**config.mk**
```make
export PLATFORM = asap7
export DESIGN_NAME = spi_arb
export DESIGN_NICKNAME = d
export VERILOG_FILES = /design/src/rtl/spi_arb_pkg.sv /design/src/rtl/spi_arb_req_buf.sv /design/src/rtl/spi_arb.sv
export SDC_FILE = /design/constraint.sdc
export NUM_CORES = 1
export LEC_CHECK = 0
export BUFFER_PORTS_ARGS = -buffer_cell BUFx2_ASAP7_75t_R
export CAP_MARGIN = 20
export CORE_AREA = 1 1 14 14.2
export CORNER = BC
export CTS_CLUSTER_DIAMETER = 50
export DETAILED_ROUTE_END_ITERATION = 10
export DIE_AREA = 0 0 15 15.2
export GPL_ROUTABILITY_DRIVEN = 0
export PLACE_DENSITY = 0.91
export SLEW_MARGIN = 20
export SYNTH_ARGS = -nofsm -noshare
export SYNTH_HDL_FRONTEND = slang
export SYNTH_SLANG_ARGS = --single-unit
```
**constraint.sdc**
```tcl
# times in ps, capacitances in fF
create_clock -name clk -period 620 [get_ports clk]
set_input_delay 31 -clock clk [delete_from_list [all_inputs] [get_ports clk]]
set_output_delay 31 -clock clk [all_outputs]
set_load 5 [all_outputs]
```
**src/rtl/spi_arb_pkg.sv**
```systemverilog
// Shared types and defaults for the SPI master arbiter.
package spi_arb_pkg;

    localparam int DATA_W_DEF  = 16;
    localparam int TMO_CYC_DEF = 4096;

    // Requester identifiers; also the encoding of owner / last_grant.
    localparam logic REQ_INRT = 1'b0;
    localparam logic REQ_A2D  = 1'b1;

    typedef logic [0:0] state_t;
    localparam state_t IDLE = 1'b0;
    localparam state_t BUSY = 1'b1;

endpackage

```
**src/rtl/spi_arb_req_buf.sv**
```systemverilog
// One-deep command buffer for a single requester. The strobe and command are
// registered on entry, then held as a pending request until the arbiter
// grants it. A new strobe overwrites an ungranted command and wins over a
// same-cycle clear, so a request arriving on the grant edge is not lost.
import spi_arb_pkg::*;

module spi_arb_req_buf #(
    parameter int DATA_W = DATA_W_DEF
) (
    input  logic              clk,
    input  logic              rst,
    input  logic              wrt,
    input  logic [DATA_W-1:0] cmd,
    input  logic              clr,
    output logic              pend,
    output logic [DATA_W-1:0] cmdq
);

    logic              wrt_q;
    logic [DATA_W-1:0] cmd_q;

    // Input sampling stage for the requester strobe and command.
    always_ff @(posedge clk or posedge rst) begin
        if (rst) begin
            wrt_q <= 1'b0;
            cmd_q <= '0;
        end else begin
            wrt_q <= wrt;
            cmd_q <= wrt ? cmd : cmd_q;
        end
    end

    // Pending flag and held command; capture takes priority over clear.
    always_ff @(posedge clk or posedge rst) begin
        if (rst) begin
            pend <= 1'b0;
            cmdq <= '0;
        end else if (wrt_q) begin
            pend <= 1'b1;
            cmdq <= cmd_q;
        end else if (clr) begin
            pend <= 1'b0;
        end
    end

endmodule

```
**src/rtl/spi_arb.sv**
```systemverilog
// Round-robin arbiter sharing one SPI master between the inertial interface
// (requester 0) and the A2D monitor (requester 1). Completion, read data and
// timeout status are routed back only to the requester that owns the transfer.
//
//   state | meaning
//   IDLE  | no transfer outstanding; grants a pending request if any
//   BUSY  | wrt_m issued, waiting for done_m or the timeout
import spi_arb_pkg::*;

module spi_arb #(
    parameter int DATA_W  = DATA_W_DEF,
    parameter int TMO_CYC = TMO_CYC_DEF
) (
    input  logic              clk,
    input  logic              rst,
    input  logic              wrt0,
    input  logic [DATA_W-1:0] cmd0,
    output logic              done0,
    output logic [DATA_W-1:0] rd0,
    output logic              err0,
    input  logic              wrt1,
    input  logic [DATA_W-1:0] cmd1,
    output logic              done1,
    output logic [DATA_W-1:0] rd1,
    output logic              err1,
    output logic              wrt_m,
    output logic [DATA_W-1:0] cmd_m,
    input  logic              done_m,
    input  logic [DATA_W-1:0] rd_m,
    output logic              busy
);

    localparam int TMR_W = (TMO_CYC > 1) ? $clog2(TMO_CYC) : 1;
    localparam logic [TMR_W-1:0] TMR_LAST = TMR_W'(TMO_CYC - 1);

    state_t            state;
    logic              owner;
    logic              last_grant;
    logic [TMR_W-1:0]  timer;
    logic              pend0;
    logic              pend1;
    logic [DATA_W-1:0] cmdq0;
    logic [DATA_W-1:0] cmdq1;
    logic              clr0;
    logic              clr1;
    logic              gnt_vld;
    logic              gnt_id;
    logic              done_q;
    logic [DATA_W-1:0] rd_q;
    logic              fin;

    spi_arb_req_buf #(.DATA_W(DATA_W)) u_buf0 (
        .clk  (clk),
        .rst  (rst),
        .wrt  (wrt0),
        .cmd  (cmd0),
        .clr  (clr0),
        .pend (pend0),
        .cmdq (cmdq0)
    );

    spi_arb_req_buf #(.DATA_W(DATA_W)) u_buf1 (
        .clk  (clk),
        .rst  (rst),
        .wrt  (wrt1),
        .cmd  (cmd1),
        .clr  (clr1),
        .pend (pend1),
        .cmdq (cmdq1)
    );

    // Grant selection: a lone request wins outright, a tie goes to the
    // requester that was not served last.
    always_comb begin
        gnt_vld = (state == IDLE) && (pend0 || pend1);
        gnt_id  = (pend0 && pend1) ? ~last_grant : pend1;
        clr0    = gnt_vld && (gnt_id == REQ_INRT);
        clr1    = gnt_vld && (gnt_id == REQ_A2D);
        fin     = (state == BUSY) && (done_q || (timer == TMR_LAST));
    end

    // Sampling stage for the SPI master completion and read data.
    always_ff @(posedge clk or posedge rst) begin
        if (rst) begin
            done_q <= 1'b0;
            rd_q   <= '0;
        end else begin
            done_q <= done_m;
            rd_q   <= rd_m;
        end
    end

    // Transfer state machine, timeout timer and routed requester outputs.
    always_ff @(posedge clk or posedge rst) begin
        if (rst) begin
            state      <= IDLE;
            owner      <= REQ_INRT;
            last_grant <= REQ_A2D;
            timer      <= '0;
            wrt_m      <= 1'b0;
            cmd_m      <= '0;
            busy       <= 1'b0;
            done0      <= 1'b0;
            done1      <= 1'b0;
            err0       <= 1'b0;
            err1       <= 1'b0;
            rd0        <= '0;
            rd1        <= '0;
        end else begin
            wrt_m <= 1'b0;
            done0 <= 1'b0;
            done1 <= 1'b0;
            case (state)
                IDLE: begin
                    if (gnt_vld) begin
                        wrt_m <= 1'b1;
                        cmd_m <= (gnt_id == REQ_A2D) ? cmdq1 : cmdq0;
                        owner <= gnt_id;
                        busy  <= 1'b1;
                        timer <= '0;
                        state <= BUSY;
                    end
                end
                BUSY: begin
                    if (fin) begin
                        // A completion arriving on the timeout cycle still counts as good.
                        if (owner == REQ_A2D) begin
                            done1 <= 1'b1;
                            err1  <= ~done_q;
                            if (done_q) rd1 <= rd_q;
                        end else begin
                            done0 <= 1'b1;
                            err0  <= ~done_q;
                            if (done_q) rd0 <= rd_q;
                        end
                        last_grant <= owner;
                        busy       <= 1'b0;
                        state      <= IDLE;
                    end else begin
                        timer <= timer + TMR_W'(1);
                    end
                end
                default: state <= IDLE;
            endcase
        end
    end

endmodule

```
Word level (Yosys, flattened, before mapping)
Index checks and enable logic that the tools add are counted.
- mux-type cells: 22
- add/sub/neg operators: 1
- equality and inequality tests: 4
- bitwise operators: 5
- reductions and logical operators: 17
- operators by type and width (kind ; number):
    12-bit 2-to-1 mux ; 2
    12-bit case mux with 2 select lines ; 1
    1-bit 2-to-1 mux ; 16
    16-bit 2-to-1 mux ; 1
    12-bit by 1-bit adder with 12-bit output (second input constant) ; 1
    12-bit equality test (second input constant) ; 1
    2-bit AND reduction ; 4
    4-bit AND reduction ; 2
    3-bit AND reduction ; 2
    1-bit logical AND ; 5
    1-bit NOT ; 5
    2-bit inequality test (second input constant) ; 2
    1-bit case mux with 2 select lines ; 2
    2-bit nonzero test ; 2
    1-bit logical OR ; 2
    2-bit by 1-bit inequality test with 1-bit output (second input constant) ; 1
- output and inout bits: 54
- flip-flop bits (word level): 154
- word-level logic and storage cells: 72
- input port bits: 53

Depth between registers and ports, before layout
Gate-level depths: netlist (run 1).
- word-level depth: 6
- depth in mapped cells: 6
- mapped depth without buffers: 5

Hierarchy
Synthesis (run 1) repeated with hierarchy kept, for this count alone.
- cells, all modules: 676
- area, all modules: 100.675 um^2
- modules (own cells, without submodules) (module ; area an instance (um^2) ; instances ; cells an instance):
    spi_arb ; 56.177 ; 1 ; 362
    spi_arb_req_buf ; 22.249 ; 2 ; 157

Worst setup path after synthesis (run 1)
OpenSTA, ideal clock, no wires.
- path type: reg-to-reg
- from: reg timer[1]
- to: reg timer[11]
- library setup time: 15.5 ps
- arrival time: 173.7 ps
- stages on the path, launching flop included: 6
- path buffers: 1
- required time: 604.5 ps
- period minus slack after synthesis: 189.2 ps
- setup slack: 430.8 ps
- cells stage by stage: DFFASRHQNx1 > OR4x1 > BUFx6f > OR4x2 > OR3x4 > OAI21x1
- longest elaborated chain between the ends: 5
- elaborated cells between the ends (all ways): 8
- ends and longest elaborated chain (item ; RTL line ; RTL):
    from (decl) ; spi_arb.sv:39 ; logic [TMR_W-1:0] timer;
    from (signal assigned) ; spi_arb.sv:140 ; timer <= timer + TMR_W'(1);
    parallel branches: the longest is 5 deep, another holds 12-bit by 1-bit adder with 12-bit output ; - ;
Several ways; the timed one is not identified. The select of a mux whose other input is x is not followed.
A chain may end at the register's enable or synchronous reset.

Worst setup path after layout (run 1)
- from: reg u_buf1.pend
- to: reg timer[10]
- longest elaborated chain between the ends: 4
- ends and longest elaborated chain (item ; RTL line ; RTL):
    from (decl) ; spi_arb_req_buf.sv:15 ; output logic pend,
    from (signal assigned) ; spi_arb_req_buf.sv:36 ; pend <= 1'b0;
    from (signal assigned) ; spi_arb_req_buf.sv:39 ; pend <= 1'b1;
    from (signal assigned) ; spi_arb_req_buf.sv:42 ; pend <= 1'b0;
    1-bit logical OR ; spi_arb.sv:75 ; gnt_vld = (state == IDLE) && (pend0 || pend1);
    1-bit logical AND ; spi_arb.sv:75 ;
    2-bit inequality test (no line) ; - ;
    2-bit AND reduction (no line) ; - ;
Every way passes these cells.

==> impl_metrics.csv, run 1 <==
group,metric,value,unit
routing,num_vias,6715,
placement,io_buffers,106,
pwr,clkPwrFrac,0.245,
sta,fin_setup_tns,0,ps
worst_setup_path,end_kind,"flip-flop",
pwr,p_switching,0.555,mW
clock_tree,htreeDepth,4,
clock_tree,cts_buffers,17,
cells_and_area,drive_gt1_frac,0.385,
clock_tree,postCtsHoldBufs,113,
synth,yosysWarnings,1,
cells_and_area,final_cell_mix,"BUFx2, DFFASRHQNx1, TIEHIx1",
run,maxCapViolations,0,
floorplan,initial_core_util,0.588,
run_status,status,"finished, violations left",
cells_and_area,antennaDiodeCount,0,
clock_tree,cts.path.max_buffers,2,
placement,dpl.cell_count,952,
sta,clock_skew,4.39,ps
worst_setup_path,path_class,"flip-flop to flip-flop",
routing,first_pass_iters,4,
clock_tree,ctsResizeCount,0,
routing,vias_per_cell,6.12,
floorplan,std_cell_rows,48,
sta,fin_crit,312,ps
pwr,power_frac_seq,0.364,
routing,post_drt_wl_per_cell,1.69,um
global_routing,grt_start_max_net_pins,86,
placement,dp_worst_setup_slack,321,ps
sta,worst_slack,308,ps
synth,avgSynthCellArea,0.157,um2
global_routing,first_global_vias,6439,
clock_tree,insertion_delay,63,ps
worst_setup_path,start_kind,"flip-flop",
sta,rsz0062_at_grt,"no",
cells_and_area,design_area,128,um2
worst_setup_path,arrival,359,ps
floorplan,die_w,15,um
global_routing,grtUsagem2,0.223,
cells_and_area,area_growth,29.2,%
global_routing,grt_usage,0.104,
clock_tree,numClockSinks,154,
clock_tree,path_clk_slew,13,ps
synth,synthCells,628,
placement,place_area,113,um2
global_routing,overflow,0,
min_path,min_path_type,"input port to async pin",
worst_setup_path,worstPathMaxFanout,36,
routing,wl,1.85,mm
pwr,peakVddDrop,0.00299,V
clock_tree,cts_tree,"done",
global_routing,m4_usage,0.0309,
sta,hold_slack,-1.11,ps
sta,relSlewSlack,0.313,
routing,drcViolationCount,0,
cells_and_area,stdcell_count,1098,
global_routing,grt.busiest_layer,"M3",
synth,ys_types,33,
synth,syn_area,98.8,um2
pwr,p_int,0.896,mW
clock_tree,cts_setup_buffers,0,
run_status,violations,"negative hold slack",
sta,clock.fmax,3200,MHz
pwr,combPwrFrac,0.391,
synth,ys_seq_area_frac,0.591,
sta,setup_viol,0,
floorplan,die_area,228,um2
pwr,power.share.switching,0.382,
global_routing,grt_pass1_wl,3.07,mm
global_routing,grt_use_m3,0.228,
floorplan,ios,107,
clock_tree,clockRootBuffer,"BUFx4",
floorplan,die_y,15.2,um
routing,postRouteAntennaNets,0,
routing,drtIter0Drc,190,
sta,finalHoldViolations,3,
cells_and_area,nets,1042,
sta,fin_crit_sh,0.503,
worst_setup_path,cp.required,667,ps
cells_and_area,final_common_cell,"BUFx2",
floorplan,core-area,168,um2
pwr,p_leak,57.0,nW
cells_and_area,final_core_util,0.760,
sta,tightest_slew,220,ps
sta,maxSlewViolCount,0,
placement,hpwl,1.17,mm
pwr,powerDensity,11400,nW/um2
pwr,p_total,1.45,mW
synth,ys_ff_latch,154,
-- final timing paths --
kind	slack (ps)	depth (start not counted)	from	to
max in group asynchronous	511	3	rst	u_buf1.cmdq[14]
max	308	5	u_buf1.pend	timer[10]
max reg2reg	308	5	u_buf1.pend	timer[10]
min reg2reg	41	1	err1	err1
min in group clk	1	1	wrt0	u_buf0.wrt_q
min	-1	2	rst	rd_q[5]
-- Yosys cell counts --
cell         count  area share
INVx2            1     0.00059
OR3x1            3      0.0027
OR4x1            4      0.0041
OR4x2            2      0.0024
AO21x2           1      0.0010
OR3x2            1      0.0010
NAND2x2          2      0.0030
NAND2x1        102       0.090
AOI21x1          3      0.0035
XNOR2x2          1      0.0016
BUFx5            1      0.0012
INVx1          127       0.056
AOI211x1        17       0.030
AND4x1           1      0.0010
NOR2x1           8      0.0071
OR3x4            2      0.0027
BUFx3            2      0.0018
BUFx6f           4      0.0059
OA21x2         114        0.12
NOR3x1           2      0.0032
BUFx2           25       0.018
AND2x2           3      0.0027
OR2x2            2      0.0018
AO32x1           3      0.0035
DFFASRHQNx1    154        0.59
TIEHIx1          1     0.00044
AO21x1          23       0.020
OAI22x1          5      0.0074
OA31x2           1      0.0022
AND3x1           3      0.0027
OAI21x1          7      0.0083
OA211x2          2      0.0024
AO221x1          1      0.0015
-- layout make-up --
type	count	area, um2
Timing Repair Buffer	221	16.2
Clock buffer	20	3.95
Tap cell	96	2.80
Tie cell	154	6.74
Clock inverter	12	1.88
Fill cell	682	40.4
Sequential cell	154	58.4
Inverter	128	5.64
Multi-Input combinational cell	313	32.0
-- kinds of logic (layout without fill, tap and decap cells) --
logic type             count (synthesis)  in the layout  synth area share
AO/OA/AOI/OAI                        177            177             0.198
XOR/XNOR                               1              1           0.00162
buffers and inverters                160            381            0.0841
flip-flops                           154            154             0.591
other                                  1            154          0.000443
AND/OR/NAND/NOR                      135            135             0.125
-- flip-flops by register name, summed over array words and instances, names as in the netlist, 12 cells and up --
| name | cells |
|---|---|
| cmd_m | 16 |
| rd0 | 16 |
| rd1 | 16 |
| rd_q | 16 |
| timer | 12 |
| u_buf0.cmd_q | 16 |
| u_buf0.cmdq | 16 |
| u_buf1.cmd_q | 16 |
| u_buf1.cmdq | 16 |
-- power by group through the flow --
stage	Clock (mW)	Combinational (mW)	Sequential, mW
after detailed placement	0	0.546	0.534
after global routing	0.367	0.592	0.532
after global placement	0	0.540	0.532
after floorplan	0	0.447	0.521
after CTS	0.356	0.563	0.527
final	0.355	0.567	0.528
-- metal layers --
metal  part of all wire  wire length [um]  vias up
M1                    -                 -     2537
M2                 0.32               588     3703
M3                 0.54              1010      421
M4                 0.11               202       54
M5                0.028                51        0
M6                    0                 0        0
M7                    0                 0        -
-- worst max-delay path, stage by stage, from the launching register on --
cell and delay, ps:
DFFASRHQNx1 87, NAND2x2 19, NAND2x1 97, INVx2 40, AOI21x1 20, OA31x2 22
Power figures use the tool's default switching activity.
==> run 2: changes to the inputs <==
- CORE_AREA: 1 1 14 14.2 -> 1 1 14.2 14.4
- DIE_AREA: 0 0 15 15.2 -> 0 0 15.2 15.4
- PLACE_DENSITY: 0.91 -> 0.89
- clock period: 620 -> 310 ps (I/O delays scaled with it)
==> impl_metrics.csv, run 2 (synthesis results as in run 1) <==
group,metric,value,unit
pwr,p_total,2.87,mW
floorplan,die_y,15.4,um
placement,dp_worst_setup_slack,94.6,ps
sta,finalHoldViolations,0,
clock_tree,cts.path.max_buffers,2,
placement,hpwl,1.20,mm
routing,postRouteAntennaNets,0,
sta,relSlewSlack,0.532,
sta,setup_viol,0,
global_routing,m4_usage,0.0351,
global_routing,grt_usage,0.107,
worst_setup_path,path_depth,4,
pwr,peakVddDrop,0.00728,V
clock_tree,path_clk_slew,12,ps
global_routing,grt_use_m3,0.234,
floorplan,die_area,234,um2
sta,clock_skew,3.75,ps
floorplan,initial_core_util,0.569,
min_path,min_path_type,"input port to async pin",
placement,place_area,114,um2
worst_setup_path,cpPeakStageDelay,68,ps
global_routing,grt_pass1_wl,3.25,mm
placement,dpl.cell_count,963,
floorplan,std_cell_rows,49,
cells_and_area,n_fill_cell,693,
cells_and_area,final_common_cell,"BUFx2",
sta,tightest_slew,150,ps
clock_tree,clockRootBuffer,"BUFx4",
cells_and_area,final_cell_mix,"BUFx2, DFFASRHQNx1, TIEHIx1",
worst_setup_path,cp.required,357,ps
clock_tree,postCtsHoldBufs,187,
cells_and_area,drive_gt1_frac,0.431,
clock_tree,cts_tree,"done",
pwr,p_leak,60.4,nW
routing,first_pass_iters,4,
cells_and_area,design_area,133,um2
worst_setup_path,regToRegSetupSlack,89,ps
global_routing,overflow,0,
sta,fin_setup_tns,0,ps
floorplan,ios,107,
sta,clock.fmax,4520,MHz
placement,io_buffers,106,
routing,wl_m4,229,um
cells_and_area,final_core_util,0.765,
cells_and_area,stdcell_count,1180,
worst_setup_path,path_class,"flip-flop to flip-flop",
sta,fin_crit,221,ps
clock_tree,numClockSinks,154,
routing,vias_per_cell,6.04,
worst_setup_path,path_cells,"INVx1 > AND3x1 > BUFx3 > OA21x2",
sta,rsz0062_at_grt,"no",
cells_and_area,area_growth,34.4,%
routing,drtIter0Drc,178,
floorplan,die_w,15.2,um
cells_and_area,antennaDiodeCount,0,
worst_setup_path,end_kind,"flip-flop",
global_routing,grtUsagem2,0.226,
routing,wl_m2,619,um
routing,wl_m3,1.07,mm
clock_tree,ctsResizeCount,0,
global_routing,grt.busiest_layer,"M3",
clock_tree,cts_setup_buffers,0,
clock_tree,insertion_delay,63,ps
routing,post_drt_wl_per_cell,1.67,um
worst_setup_path,start_kind,"flip-flop",
clock_tree,htreeDepth,4,
worst_setup_path,arrival,268,ps
cells_and_area,nets,1124,
sta,fin_crit_sh,0.714,
run_status,status,"complete, no violations",
routing,wl,1.97,mm
clock_tree,cts_buffers,17,
global_routing,first_global_vias,6849,
sta,maxSlewViolCount,0,
pwr,powerDensity,21600,nW/um2
sta,hold_slack,5.66,ps
worst_setup_path,critPathBufInv,2,
worst_setup_path,worstPathMaxFanout,32,
worst_setup_path,slowest_stage,"DFFASRHQNx1",
routing,num_vias,7131,
routing,drcViolationCount,0,
run,maxCapViolations,0,
worst_setup_path,crit_family,"flip-flops",
floorplan,core-area,174,um2
global_routing,grt_start_max_net_pins,65,
sta,worst_slack,88.6,ps
worst_setup_path,rr_worst_depth,4,
-- run 2: per-layer routing --
layer  up-vias  part of all wire
M6           0                 0
M2        3890              0.31
M3         480              0.54
M7           -                 0
M5           0             0.024
M1        2699                 -
M4          62              0.12
-- run 2: final cells by class --
| class | count | area (um2) | area share |
|---|---|---|---|
| sequential | 154 | 58.4 | 0.440 |
| multi-input combinational | 313 | 32.0 | 0.241 |
| timing repair buffer | 303 | 22.3 | 0.168 |
| tie | 154 | 6.74 | 0.0507 |
| inverter | 128 | 5.64 | 0.0425 |
| clock buffer | 21 | 4.02 | 0.0303 |
| tap | 98 | 2.86 | 0.0215 |
| clock inverter | 9 | 0.773 | 0.00582 |
-- run 2: worst paths after layout --
| check | startpoint | to |
|---|---|---|
| max in group asynchronous | rst | cmd_m[13] |
| hold / removal | rst | rd_q[5] |
| setup / recovery | state | rd0[9] |
| setup reg to reg | state | rd0[9] |
| min in group clk | cmd1[14] | u_buf1.cmd_q[14] |
| hold reg to reg | last_grant | last_grant |
-- run 2: worst min-delay path, cell delays in order --
cell and delay (ps):
BUFx2 10, BUFx2 12, BUFx2 14, INVx3 43
-- run 2: power breakdown --
group / switching (mW) / internal [mW] / total, mW
sequential: 0.0971 / 0.944 / 1.04
combinational: 0.695 / 0.469 / 1.16
clock: 0.292 / 0.376 / 0.668
total: 1.08 / 1.79 / 2.87
==> run 3: changes to the inputs <==
- clock period: 310 -> 210 ps (I/O delays scaled with it)
==> impl_metrics.csv, run 3 (synthesis results as in run 1) <==
group,metric,value,unit
clock_tree,cts.path.max_buffers,2,
worst_setup_path,crit_family,"simple AND/OR/NAND/NOR gates",
worst_setup_path,cpPeakStageDelay,50,ps
routing,wl_m2,676,um
routing,drcViolationCount,0,
floorplan,ios,107,
routing,drtIter0Drc,233,
global_routing,grt_pass1_wl,3.56,mm
worst_setup_path,path_class,"flip-flop to flip-flop",
sta,fin_crit_sh,0.941,
floorplan,initial_core_util,0.569,
cells_and_area,area_growth,39.2,%
worst_setup_path,cp.required,257,ps
pwr,powerDensity,31900,nW/um2
clock_tree,clockRootBuffer,"BUFx4",
routing,num_vias,7613,
worst_setup_path,slowest_stage,"DFFASRHQNx1",
cells_and_area,n_fill_cell,639,
worst_setup_path,path_cells,"OR4x1 > OR3x1 > AOI211x1 > OA21x2",
global_routing,overflow,0,
routing,wl_m4,274,um
worst_setup_path,start_kind,"flip-flop",
sta,clock_skew,3.58,ps
sta,tightest_slew,133,ps
global_routing,grt_start_max_net_pins,39,
routing,vias_per_cell,6.18,
clock_tree,cts_tree,"done",
sta,finalHoldViolations,0,
sta,setup_viol,0,
cells_and_area,final_core_util,0.792,
cells_and_area,nets,1173,
cells_and_area,antennaDiodeCount,0,
clock_tree,ctsResizeCount,0,
global_routing,grt_usage,0.119,
pwr,p_total,4.38,mW
run,maxCapViolations,0,
floorplan,die_area,234,um2
placement,io_buffers,106,
placement,hpwl,1.25,mm
clock_tree,cts_buffers,17,
pwr,p_leak,65.0,nW
sta,fin_crit,198,ps
clock_tree,numClockSinks,154,
cells_and_area,final_cell_mix,"BUFx2, DFFASRHQNx1, TIEHIx1",
routing,post_drt_wl_per_cell,1.81,um
cells_and_area,drive_gt1_frac,0.456,
clock_tree,insertion_delay,62,ps
routing,postRouteAntennaNets,0,
sta,relSlewSlack,0.585,
clock_tree,path_clk_slew,12,ps
sta,rsz0062_at_grt,"no",
sta,clock.fmax,5060,MHz
global_routing,first_global_vias,7193,
sta,maxSlewViolCount,0,
run_status,status,"complete, no violations",
clock_tree,postCtsHoldBufs,203,
routing,wl,2.22,mm
min_path,min_path_type,"input port to flip-flop",
clock_tree,htreeDepth,4,
floorplan,std_cell_rows,49,
floorplan,die_w,15.2,um
clock_tree,cts_setup_buffers,0,
pwr,peakVddDrop,0.0112,V
sta,fin_setup_tns,0,ps
worst_setup_path,end_kind,"flip-flop",
floorplan,die_y,15.4,um
worst_setup_path,arrival,245,ps
routing,first_pass_iters,4,
worst_setup_path,critPathBufInv,0,
worst_setup_path,worstPathMaxFanout,11,
routing,wl_m3,1.19,mm
cells_and_area,final_common_cell,"BUFx2",
floorplan,core-area,174,um2
sta,hold_slack,3.37,ps
[run 3: cell count changes in the layout (fill, tap and decap cells not counted), sizes merged]
cell,before,now
CKINVDC,0,1
BUF,324,373
INV,137,138
[run 3: metal layers]
metal	GRT usage	part of all wire
M4	0.0331	0.12
M7	0	0
M2	0.254	0.30
M3	0.256	0.54
M5	0.0386	0.036
M6	0	0
[run 3: tightest hold or removal path, delay by kind of cell]
family | cells | cell delay (ps)
AOI/OAI and AO/OA | 1 | 11
and+or+nand+nor | 1 | 5
buffers and inverters | 5 | 50
[run 3: layout make-up]
type | instances | area (um2) | area share
Tap cell | 98 | 2.86 | 0.0208
Multi-Input combinational cell | 313 | 32.0 | 0.233
Clock buffer | 21 | 4.14 | 0.0301
Inverter | 128 | 5.64 | 0.0410
Sequential cell | 154 | 58.4 | 0.425
Clock inverter | 11 | 1.22 | 0.00891
Tie cell | 154 | 6.74 | 0.0490
Timing Repair Buffer | 352 | 26.5 | 0.193
[run 3: worst paths after layout]
path                          start         endpoint  slack (ps)  cells after the start
setup / recovery           timer[3]             err0          12                      4
hold / removal              cmd0[5]  u_buf0.cmd_q[5]           3                      7
setup reg to reg           timer[3]             err0          12                      4
hold reg to reg                err1             err1          41                      1
max in group asynchronous       rst            done0         125                      7
min in group asynchronous       rst       last_grant           4                      6
[run 3: stage by stage]
stage,cells,instance area [um2],setup WS (ps)
floorplan,781,105,20.8
finish,1231,137,12.4
global route,1231,137,8.22
global placement,981,116,21.0
detailed placement,981,116,17.2
CTS,1216,136,14.7
[run 3: power by group]
part | switching (mW) | leakage [nW] | internal, mW
sequential | 0.126 | 18.5 | 1.39
combinational | 1.08 | 41.8 | 0.740
clock | 0.463 | 4.71 | 0.585
total | 1.67 | 65.0 | 2.72
